File: config.mk
export PLATFORM = ihp-sg13g2
export DESIGN_NAME = seq_divider
export DESIGN_NICKNAME = d
export VERILOG_FILES = /design/src/rtl/seq_divider.sv
export SDC_FILE = /design/constraint.sdc
export NUM_CORES = 1
export LEC_CHECK = 0
export ABC_CLOCK_PERIOD_IN_PS = 2800
export BUFFER_PORTS_ARGS = -buffer_cell sg13g2_buf_4
export CAP_MARGIN = 20
export CORE_UTILIZATION = 61
export CTS_CLUSTER_DIAMETER = 120
export CTS_CLUSTER_SIZE = 5
export DETAILED_ROUTE_END_ITERATION = 6
export PLACE_DENSITY = 0.83
export SYNTH_ARGS = -nofsm -noshare
export SYNTH_HDL_FRONTEND = slang
export SYNTH_SLANG_ARGS = --single-unit
File: constraint.sdc
create_clock -name clock -period 2.8 [get_ports clock]
set_input_delay 0.14 -clock clock [delete_from_list [all_inputs] [get_ports clock]]
set_output_delay 0.14 -clock clock [all_outputs]
set_load 0.03 [all_outputs]
File: src/rtl/seq_divider.sv
`default_nettype none
// ============================================================================
// Module      : seq_divider
// Description : 32-bit signed radix-2 restoring divider, one quotient bit
//               per cycle, with divide-by-zero and overflow flags.
// Revision    : 1.0 - initial release
// ============================================================================
module seq_divider (
    input  logic        clock,
    input  logic        resetn,
    input  logic        start,
    input  logic [31:0] dividend,
    input  logic [31:0] divisor,
    output logic [31:0] quotient,
    output logic [31:0] remainder,
    output logic        busy,
    output logic        ready,
    output logic        div_zero,
    output logic        ovf
);

    typedef enum logic [1:0] {
        S_IDLE = 2'd0,
        S_RUN  = 2'd1,
        S_DONE = 2'd2
    } state_t;

    localparam logic [5:0]  C_LAST_STEP = 6'd31;
    localparam logic [31:0] C_INT_MIN   = 32'h8000_0000;
    localparam logic [31:0] C_MINUS_ONE = 32'hFFFF_FFFF;

    state_t      r_state;
    logic [31:0] r_rem;
    logic [31:0] r_dvd;
    logic [31:0] r_dsr;
    logic [5:0]  r_cnt;
    logic        r_neg_q;
    logic        r_neg_r;
    logic        r_dz;
    logic        r_ovf;

    logic [31:0] w_abs_dvd;
    logic [31:0] w_abs_dsr;
    logic [32:0] w_cand;
    logic [32:0] w_diff;
    logic [31:0] w_rem_mag;

    // |0x80000000| wraps back to 0x80000000, which is the correct unsigned magnitude
    assign w_abs_dvd = dividend[31] ? (32'd0 - dividend) : dividend;
    assign w_abs_dsr = divisor[31]  ? (32'd0 - divisor)  : divisor;

    assign w_cand    = {r_rem, r_dvd[31]};
    assign w_diff    = w_cand - {1'b0, r_dsr};

    // A zero divisor never enters RUN, so the dividend magnitude is the remainder
    assign w_rem_mag = r_dz ? r_dvd : r_rem;

    always_ff @(posedge clock or negedge resetn) begin
        if (!resetn) begin
            r_state   <= S_IDLE;
            r_rem     <= 32'd0;
            r_dvd     <= 32'd0;
            r_dsr     <= 32'd0;
            r_cnt     <= 6'd0;
            r_neg_q   <= 1'b0;
            r_neg_r   <= 1'b0;
            r_dz      <= 1'b0;
            r_ovf     <= 1'b0;
            quotient  <= 32'd0;
            remainder <= 32'd0;
            busy      <= 1'b0;
            ready     <= 1'b0;
            div_zero  <= 1'b0;
            ovf       <= 1'b0;
        end else begin
            ready <= 1'b0;
            case (r_state)
                S_IDLE: begin
                    // The ready cycle is still IDLE; a start there is refused
                    if (start && !ready) begin
                        r_neg_q <= dividend[31] ^ divisor[31];
                        r_neg_r <= dividend[31];
                        r_dvd   <= w_abs_dvd;
                        r_dsr   <= w_abs_dsr;
                        r_rem   <= 32'd0;
                        r_cnt   <= 6'd0;
                        r_dz    <= (divisor == 32'd0);
                        r_ovf   <= (dividend == C_INT_MIN) && (divisor == C_MINUS_ONE);
                        busy    <= 1'b1;
                        r_state <= (divisor == 32'd0) ? S_DONE : S_RUN;
                    end
                end
                S_RUN: begin
                    r_rem <= w_diff[32] ? w_cand[31:0] : w_diff[31:0];
                    r_dvd <= {r_dvd[30:0], ~w_diff[32]};
                    r_cnt <= r_cnt + 6'd1;
                    if (r_cnt == C_LAST_STEP) begin
                        r_state <= S_DONE;
                    end
                end
                S_DONE: begin
                    quotient  <= r_dz ? 32'd0 : (r_neg_q ? (32'd0 - r_dvd) : r_dvd);
                    remainder <= r_neg_r ? (32'd0 - w_rem_mag) : w_rem_mag;
                    div_zero  <= r_dz;
                    ovf       <= r_ovf;
                    ready     <= 1'b1;
                    busy      <= 1'b0;
                    r_state   <= S_IDLE;
                end
                default: begin
                    busy    <= 1'b0;
                    r_state <= S_IDLE;
                end
            endcase
        end
    end

endmodule
`default_nettype wire

### Yosys cells after proc, flatten, opt, wreduce, memory -nomap -nowiden

Index checks and enable logic that the tools add are counted.

| word-level totals | value |
|---|---|
| memories | 0 |
| output and inout bits | 68 |
| bits of input ports | 67 |
| latch bits | 0 |
| RAM bits | 0 |
| memory bits (read-only) | 0 |
| bits in registers | 176 |
| word-level logic and storage cells | 61 |

| cells by class | value |
|---|---|
| shift-type cells | 0 |
| equality and inequality tests | 7 |
| muxes and demuxes | 20 |
| bitwise gates (word level) | 3 |
| add/sub/neg operators | 6 |
| $mul | 0 |
| reduce and logical (&&, ||, !) cells | 10 |
| $lt $le $gt $ge | 0 |
| div/mod/pow operators | 0 |

Operator list:

| kind | number |
|---|---|
| two-way mux 32 bit | 9 |
| one-hot mux 32 bit (2 select lines) | 2 |
| subtractor 1 x 32 -> 32 bit (first input constant) | 4 |
| == test 32 bit (second input constant) | 2 |
| subtractor 33 x 32 -> 33 bit | 1 |
| zero test 32 bit | 1 |
| one-hot mux 6 bit (2 select lines) | 1 |
| AND reduction 2 bit | 4 |
| adder 6 x 1 -> 6 bit (second input constant) | 1 |
| == test 6 x 5 -> 1 bit (second input constant) | 1 |
| two-way mux 2 bit | 3 |
| two-way mux 6 bit | 1 |
| != test 2 bit (second input constant) | 2 |
| one-hot mux 2 bit (2 select lines) | 1 |
| == test 2 x 1 -> 1 bit (second input constant) | 1 |
| == test 2 bit (second input constant) | 1 |
| logical AND 1 bit | 2 |
| zero test 2 bit | 1 |
| two-way mux 1 bit | 2 |
| NOT 1 bit | 2 |
| one-hot mux 1 bit (2 select lines) | 1 |
| nonzero test 2 bit | 1 |
| zero test 1 bit | 1 |
| bitwise XOR 1 bit | 1 |

### Depth between registers and ports, before layout

Gate-level depths: netlist of run 1.

| depth | value |
|---|---|
| depth after elaboration | 4 |
| depth in mapped cells | 17 |

### Worst setup path before layout of run 1

Ideal clock, no wire load.

| path | value |
|---|---|
| path type | input-to-reg |
| from | in dividend[1] |
| to | reg r_dvd[31] |
| path slack | 509 ps |
| required time | 2672 ps |
| arrival | 2162 ps |
| stages | 16 |
| cells stage by stage | or4_1 -> buf_4 -> nor4_2 -> nand4_1 -> or4_1 -> buf_2 -> or4_1 -> or3_1 -> buf_4 -> or4_1 -> buf_4 -> or4_1 -> nor3_2 -> or2_1 -> a22oi_1 -> o21ai_1 |

| on the way | value |
|---|---|
| word-level cells in the longest chain between the ends | 4 |

RTL lines:

| item | line | RTL |
|---|---|---|
| from (decl) | 12 | `input logic [31:0] dividend,` |
| subtractor 1 x 32 -> 32 bit | 49 | `assign w_abs_dvd = dividend[31] ? (32'd0 - dividend) : dividend;` |
| two-way mux 32 bit | 49 |  |
| two-way mux 32 bit | 80 | `if (start && !ready) begin` |
| one-hot mux 32 bit (2 select lines) | 77 | `case (r_state)` |
| to (signal assigned) | 83 | `r_dvd <= w_abs_dvd;` |
| to (signal assigned) | 95 | `r_dvd <= {r_dvd[30:0], ~w_diff[32]};` |
| to (decl) | 34 | `logic [31:0] r_dvd;` |

No other way between the ends. The select of a mux whose other input is x is not followed.
A chain may end at the register's enable or synchronous reset.

### Final worst setup path of run 1

| path | value |
|---|---|
| from | reg r_dvd[2] |
| to | reg quotient[30] |

| on the way | value |
|---|---|
| word-level cells in the longest chain between the ends | 3 |

RTL lines:

| item | line | RTL |
|---|---|---|
| subtractor 1 x 32 -> 32 bit | 102 | `quotient <= r_dz ? 32'd0 : (r_neg_q ? (32'd0 - r_dvd) : r_dvd);` |
| two-way mux 32 bit (2 in series) | 102 |  |
| to (signal assigned) | 102 |  |
| to (decl) | 14 | `output logic [31:0] quotient,` |

No other way between the ends.

==> results.json, run 1 <==
{
  "setup-tns-final_ns": 0,
  "clk_pin_slew_ns": 0.03,
  "clock-sinks": 176,
  "path_cells": "nor4_1 > nand4_1 > nor4_2 > and4_1 > nand4_1 > nor4_2 > nand2b_1 > or3_1 > o21ai_1 > xor2_1 > nor3_1 > a21o_1",
  "drv_fanout": 1,
  "ant_nets": 0,
  "syn_nets": 1675,
  "timing.final.hold_violations": 0,
  "dieArea_sq_um": 51500,
  "crit_fanout": 7,
  "status": "finished, violations left",
  "violations": "max-fanout violations",
  "crit_arrival_ns": 2.91,
  "cts_buffers": 49,
  "synthDistinctLibCells": 33,
  "rr_endpoint": "quotient[30]",
  "grt_pass1_vias": 11838,
  "area_delta_synth_final_pct": 16.5,
  "num_rows": 50,
  "max_slew_margin_pct": 77.1,
  "cts_resized": 0,
  "drc_errors": 0,
  "slowest_delay_ns": 0.36,
  "p_leak_nw": 816,
  "vdd_ir_drop_max_mv": 33.4,
  "yosysSeqAreaShare_pct": 38.4,
  "hold_path.class": "input port to flip-flop",
  "track_usage_pct": 13.3,
  "period_share_pct": 94.5,
  "maxCapViolations": 0,
  "crit_required_ns": 3.06,
  "io_buffers": 134,
  "hold_start": "divisor[12]",
  "root_buffer": "buf_8",
  "post-route-cell-area_sq_um": 26100,
  "hold_end": "r_dsr[12]",
  "reg2reg_slack_ns": 0.15,
  "syn_inst": 1608,
  "ys_warn_count": 1,
  "critPathLaunchType": "flip-flop",
  "place_area_sq_um": 24300,
  "grt_max_degree": 17,
  "dp_hpwl_mm": 40.4,
  "vias_per_cell": 6.65,
  "finalSetupViolations": 0,
  "num_antenna_cells": 0,
  "antenna_found_initial": 0,
  "fin_worst_skew_ns": 0.0210,
  "clock_path_buffers": 3,
  "wl_per_cell_um": 28.4,
  "rr_startpoint": "r_dvd[2]",
  "io_pins": 135,
  "drt_iter0_drc": 923,
  "powerDensity_nw_per_um2": 517,
  "nFillCells": 1673,
  "hold_buffers": 17,
  "whs_path_depth": 3,
  "initial_core_util_pct": 62.0,
  "netlist_area_sq_um": 22400,
  "maxSlewViolCount": 0,
  "die_h_um": 227,
  "firstDrtPassIters": 5,
  "worstMarginPinSlew_ns": 0.575,
  "drt-total-wl_mm": 52.0,
  "fmax_mhz": 378,
  "clock_latency_ns": 0.38,
  "cp_slowest_cell": "nor4_1",
  "coreArea_sq_um": 36200,
  "die_x_um": 227,
  "cts_tree": "done",
  "post-cts-setup-buffers": 0,
  "syn_avg_cell_area_sq_um": 14.0,
  "htreeDepth": 5,
  "nets": 1885,
  "place_congestion": 0.507,
  "endpoint_kind": "flip-flop",
  "grt_pass1_wl_mm": 80.6,
  "drive_above_1_share_pct": 11.0,
  "rr_worst_depth": 12,
  "rsz0062_at_grt": "no",
  "num_vias": 12177,
  "period_minus_slack_ns": 2.65,
  "grt_overflow": 0,
  "synth-seq-cells": 176,
  "tap_cells": 0,
  "criticalPathCategory": "flip-flop to flip-flop"
}
==> layout make-up <==
type	instances	area, sq um	share of cell area [%]
inverter	62	337	1.29
timing repair buffer	309	3420	13.1
clock inverter	16	87.1	0.333
sequential	176	8620	33.0
clock buffer	49	1500	5.75
multi-input combinational	1220	12200	46.6
==> flip-flops by register name, indices dropped and copies added, names as in the netlist <==
signal and count:
r_neg_r 1, r_ovf 1, busy 1, r_cnt 6
r_neg_q 1, remainder 32, quotient 32, r_dsr 32
r_state 2, r_dvd 32, ready 1, div_zero 1
r_rem 32, ovf 1, r_dz 1
==> layer usage <==
layer	wire length, um	global-route usage [%]
Metal2	25400	32.6
Metal4	3280	0.739
Metal5	60	0
Metal3	23200	21.1
==> metrics by stage <==
step                total power, mW  setup slack (ns)  util (%)  hold slack, ns  std cells
floorplan                      9.41             0.509         -           0.237       1608
global placement               10.5             0.325      67.0           0.275       1749
detailed placement             10.7             0.244      67.0           0.280       1749
finish                         13.5             0.155      72.2         0.00880       1832
global route                   14.2           0.00959      72.2        0.000953       1832
CTS                            13.4             0.251      72.2        0.000527       1831
==> worst max-delay path by stage <==
stage	endpoint	cells after the start	startpoint
2_1_floorplan	r_dvd[31]	16	dividend[1]
3_3_place_gp	quotient[30]	12	r_dvd[2]
3_5_place_dp	quotient[30]	12	r_dvd[2]
4_1_cts	r_rem[12]	14	r_dsr[6]
5_1_grt	quotient[30]	12	r_dvd[2]
6_report	quotient[30]	12	r_dvd[2]
==> where the power goes <==
| part | switching, mW | total [mW] | internal [mW] |
|---|---|---|---|
| combinational | 3.23 | 5.60 | 2.37 |
| clock | 0.861 | 2.57 | 1.71 |
| sequential | 0.777 | 5.34 | 4.56 |
| total | 4.87 | 13.5 | 8.64 |
==> synth_stat cells <==
master,n,area (sq um)
inv_1,62,337
and4_1,6,87.1
a21oi_2,2,29.0
buf_8,5,118
nor4_2,9,196
nand3b_1,5,63.5
or3_1,9,114
nor3_2,2,32.7
nor3_1,27,245
a22oi_1,37,401
and3_1,6,76.2
nor4_1,15,163
and2_1,28,254
xnor2_1,75,1090
or4_1,11,160
buf_4,14,203
a21oi_1,66,599
or2_1,27,245
nand2b_2,1,14.5
buf_1,112,813
o21ai_1,220,2000
nand4_1,41,446
nor2b_1,57,517
nor2_1,71,515
mux2_1,16,290
a21o_1,51,648
xor2_1,76,1100
a221oi_1,13,189
nand2b_1,44,399
dfrbpq_1,176,8620
nand3_1,52,472
buf_2,19,172
nand2_1,253,1840
==> cells by family after synthesis <==
kind of cell	after synthesis	synth area share, %
AND/OR/NAND/NOR	664	26.0
XOR/XNOR	151	9.76
multiplexers	16	1.29
buffers and inverters	212	7.32
AO/OA/AOI/OAI	389	17.2
flip-flops	176	38.4
==> worst max-delay path, delay by kind of cell, from the launching register on <==
| kind | cells | cell delay (ns) |
|---|---|---|
| flip-flops | 1 | 0.27 |
| AND/OR/NAND/NOR | 9 | 1.96 |
| XOR/XNOR | 1 | 0.09 |
| AO/OA/AOI/OAI | 2 | 0.22 |
==> cell usage in the layout (no fill, tap or decap), types with 27 or more instances in the layout <==
cell type and instances:
nand2_1 253, o21ai_1 220, dfrbpq_1 176, buf_1 152, buf_4 134, inv_1 78
xor2_1 76, xnor2_1 75, nor2_1 71, a21oi_1 66, nor2b_1 57, nand3_1 52
a21o_1 51, nand2b_1 44, nand4_1 41, a22oi_1 37, buf_8 35, and2_1 28
nor3_1 27, or2_1 27
Power figures use the tool's default switching activity.
==> inputs of run 2 (changes only) <==
--- a/config.mk
+++ b/config.mk
@@ -8,11 +8,13 @@
 export ABC_CLOCK_PERIOD_IN_PS = 2800
 export BUFFER_PORTS_ARGS = -buffer_cell sg13g2_buf_4
 export CAP_MARGIN = 20
-export CORE_UTILIZATION = 61
+export CELL_PAD_IN_SITES_DETAIL_PLACEMENT = 0
+export CELL_PAD_IN_SITES_GLOBAL_PLACEMENT = 1
+export CORE_UTILIZATION = 47
 export CTS_CLUSTER_DIAMETER = 120
 export CTS_CLUSTER_SIZE = 5
 export DETAILED_ROUTE_END_ITERATION = 6
-export PLACE_DENSITY = 0.83
+export PLACE_DENSITY = 0.82
 export SYNTH_ARGS = -nofsm -noshare
 export SYNTH_HDL_FRONTEND = slang
 export SYNTH_SLANG_ARGS = --single-unit
==> run 2 against run 1 <==
Compared with the run above:
- the flow still finishes with violations (max-fanout violations)
- final cell count increased by 0.66%
- sequential share of layout area decreased by 0.22 points
- maximum frequency increased by 3.3%
- first-iteration DRC count decreased by 33%
- sequential power decreased by 0.9%
- clock power about the same
- sequential cell count unchanged
- final area increased by 0.67%
- global-route usage decreased by 2.7 points
- setup slack improved by 0.084 ns
- critical path depth increased by 3
- non-clock buffer count increased by 12
- largest cell class unchanged
- largest power group unchanged
==> results.json, run 2 (synthesized netlist as in run 1, its figures left out) <==
{
  "tap_cells": 0,
  "powerDensity_nw_per_um2": 516,
  "nFillCells": 2613,
  "die_h_um": 254,
  "crit_arrival_ns": 2.82,
  "max_slew_margin_pct": 79.4,
  "grt_overflow": 0,
  "period_share_pct": 91.5,
  "wl_metal3_mm": 24.3,
  "firstDrtPassIters": 5,
  "antenna_found_initial": 0,
  "utilization_pct": 56.1,
  "regArea_sq_um": 8620,
  "track_usage_pct": 10.6,
  "wl_metal4_mm": 1.31,
  "finalSetupViolations": 0,
  "crit_required_ns": 3.06,
  "place_area_sq_um": 24400,
  "timing.final.hold_violations": 0,
  "status": "finished, violations left",
  "cts_tree": "done",
  "grt_pass1_wl_mm": 80.5,
  "drv_fanout": 1,
  "drive_above_1_share_pct": 11.2,
  "dp_hpwl_mm": 42.1,
  "hold_path.class": "input port to flip-flop",
  "clk_pin_slew_ns": 0.03,
  "maxCapViolations": 0,
  "num_rows": 57,
  "cts_buffers": 49,
  "dieArea_sq_um": 64300,
  "clock-sinks": 176,
  "clock_path_buffers": 3,
  "p_leak_nw": 1460,
  "crit_fanout": 8,
  "die_x_um": 254,
  "io_pins": 135,
  "num_vias": 11693,
  "coreArea_sq_um": 47000,
  "vias_per_cell": 6.34,
  "clock_latency_ns": 0.37,
  "place_congestion": 0.535,
  "nets": 1897,
  "critPathLaunchType": "flip-flop",
  "rsz0062_at_grt": "no",
  "layout_common_cells": "253 x nand2_1, 220 x o21ai_1, 176 x dfrbpq_1",
  "drt_iter0_drc": 622,
  "vdd_ir_drop_max_mv": 9.59,
  "post-route-cell-area_sq_um": 26300,
  "drc_errors": 0,
  "grt_pass1_vias": 11791,
  "endpoint_kind": "flip-flop",
  "drt-total-wl_mm": 52.2,
  "io_buffers": 134,
  "maxSlewViolCount": 0,
  "fin_worst_skew_ns": 0.00705,
  "htreeDepth": 5,
  "final_common_cell": "nand2_1",
  "setup-tns-final_ns": 0,
  "period_minus_slack_ns": 2.56,
  "area_delta_synth_final_pct": 17.3,
  "worstMarginPinSlew_ns": 0.517,
  "wl_per_cell_um": 28.3,
  "criticalPathCategory": "flip-flop to flip-flop",
  "grt_max_degree": 17,
  "fmax_mhz": 390,
  "num_antenna_cells": 0,
  "root_buffer": "buf_8",
  "multiInputGateArea_sq_um": 12200,
  "metal2_length_mm": 26.5,
  "violations": "max-fanout violations",
  "initial_core_util_pct": 47.8,
  "ant_nets": 0
}
-- run 2: changes by cell type in the layout (fill, tap and decap cells not counted) --
| cell | delta |
|---|---|
| buf_1 | +4 |
| dlygate4sd3_1 | +4 |
| buf_8 | +2 |
| buf_2 | +1 |
| buf_4 | +1 |
| nor4_1 | -1 |
| nor4_2 | +1 |
-- run 2: worst paths after layout --
kind,from,end,slack (ns),cells after the start
setup / recovery,r_rem[5],r_rem[28],0.24,15
hold / removal,divisor[16],r_dsr[16],0.02,3
setup reg to reg,r_rem[5],r_rem[28],0.24,15
hold reg to reg,remainder[27],remainder[27],0.28,2
max in group asynchronous,resetn,quotient[15],1.45,6
min in group asynchronous,resetn,r_dsr[13],0.38,2
-- run 2: what timing repair did --
action	CTS	global route
gates resized for setup	0	1
endpoints found under the hold margin	20	4
setup buffers	0	0
hold buffers	18	4
setup endpoints to repair	0	1
-- run 2: final cells by class --
class                           count  share of cell area, %
Multi-Input combinational cell   1220                   46.3
Sequential cell                   176                   32.8
Timing Repair Buffer              321                   13.6
Clock buffer                       49                   5.71
Inverter                           62                   1.28
Clock inverter                     16                  0.331
-- run 2: power by group --
part / internal, mW / switching [mW]
Sequential: 4.56 / 0.732
Clock: 1.71 / 0.856
Combinational: 2.46 / 3.25
Total: 8.73 / 4.84
-- run 2: per-layer routing --
metal	part of all wire, %	global-route usage [%]	up-vias
Metal1	-	-	6041
Metal2	51	25.2	5423
Metal3	47	17.9	227
Metal4	2.5	0.0337	2
Metal5	0.033	0	-
-- run 2: metrics by stage --
step	hold WS (ns)	setup slack (ns)	total power [mW]	instances
6_report	0.0183	0.239	13.6	1844
5_1_grt	0.00235	0.00877	14.4	1844
4_1_cts	0.00188	0.237	13.5	1840
3_5_place_dp	0.279	0.229	10.9	1757
3_3_place_gp	0.275	0.297	10.8	1757
2_1_floorplan	0.237	0.509	9.41	1608
-- run 2: critical path, stage by stage, from the launching register on --
cell and delay, ns:
dfrbpq_1 0.28, nor2b_1 0.12, nor3_1 0.17, nor2b_1 0.14
a221oi_1 0.09, buf_1 0.14, nor4_1 0.21, nor4_1 0.11
a21o_1 0.14, a22oi_1 0.12, nand3_1 0.11, a221oi_1 0.26
buf_2 0.19, buf_4 0.14, and4_1 0.14, or3_1 0.08
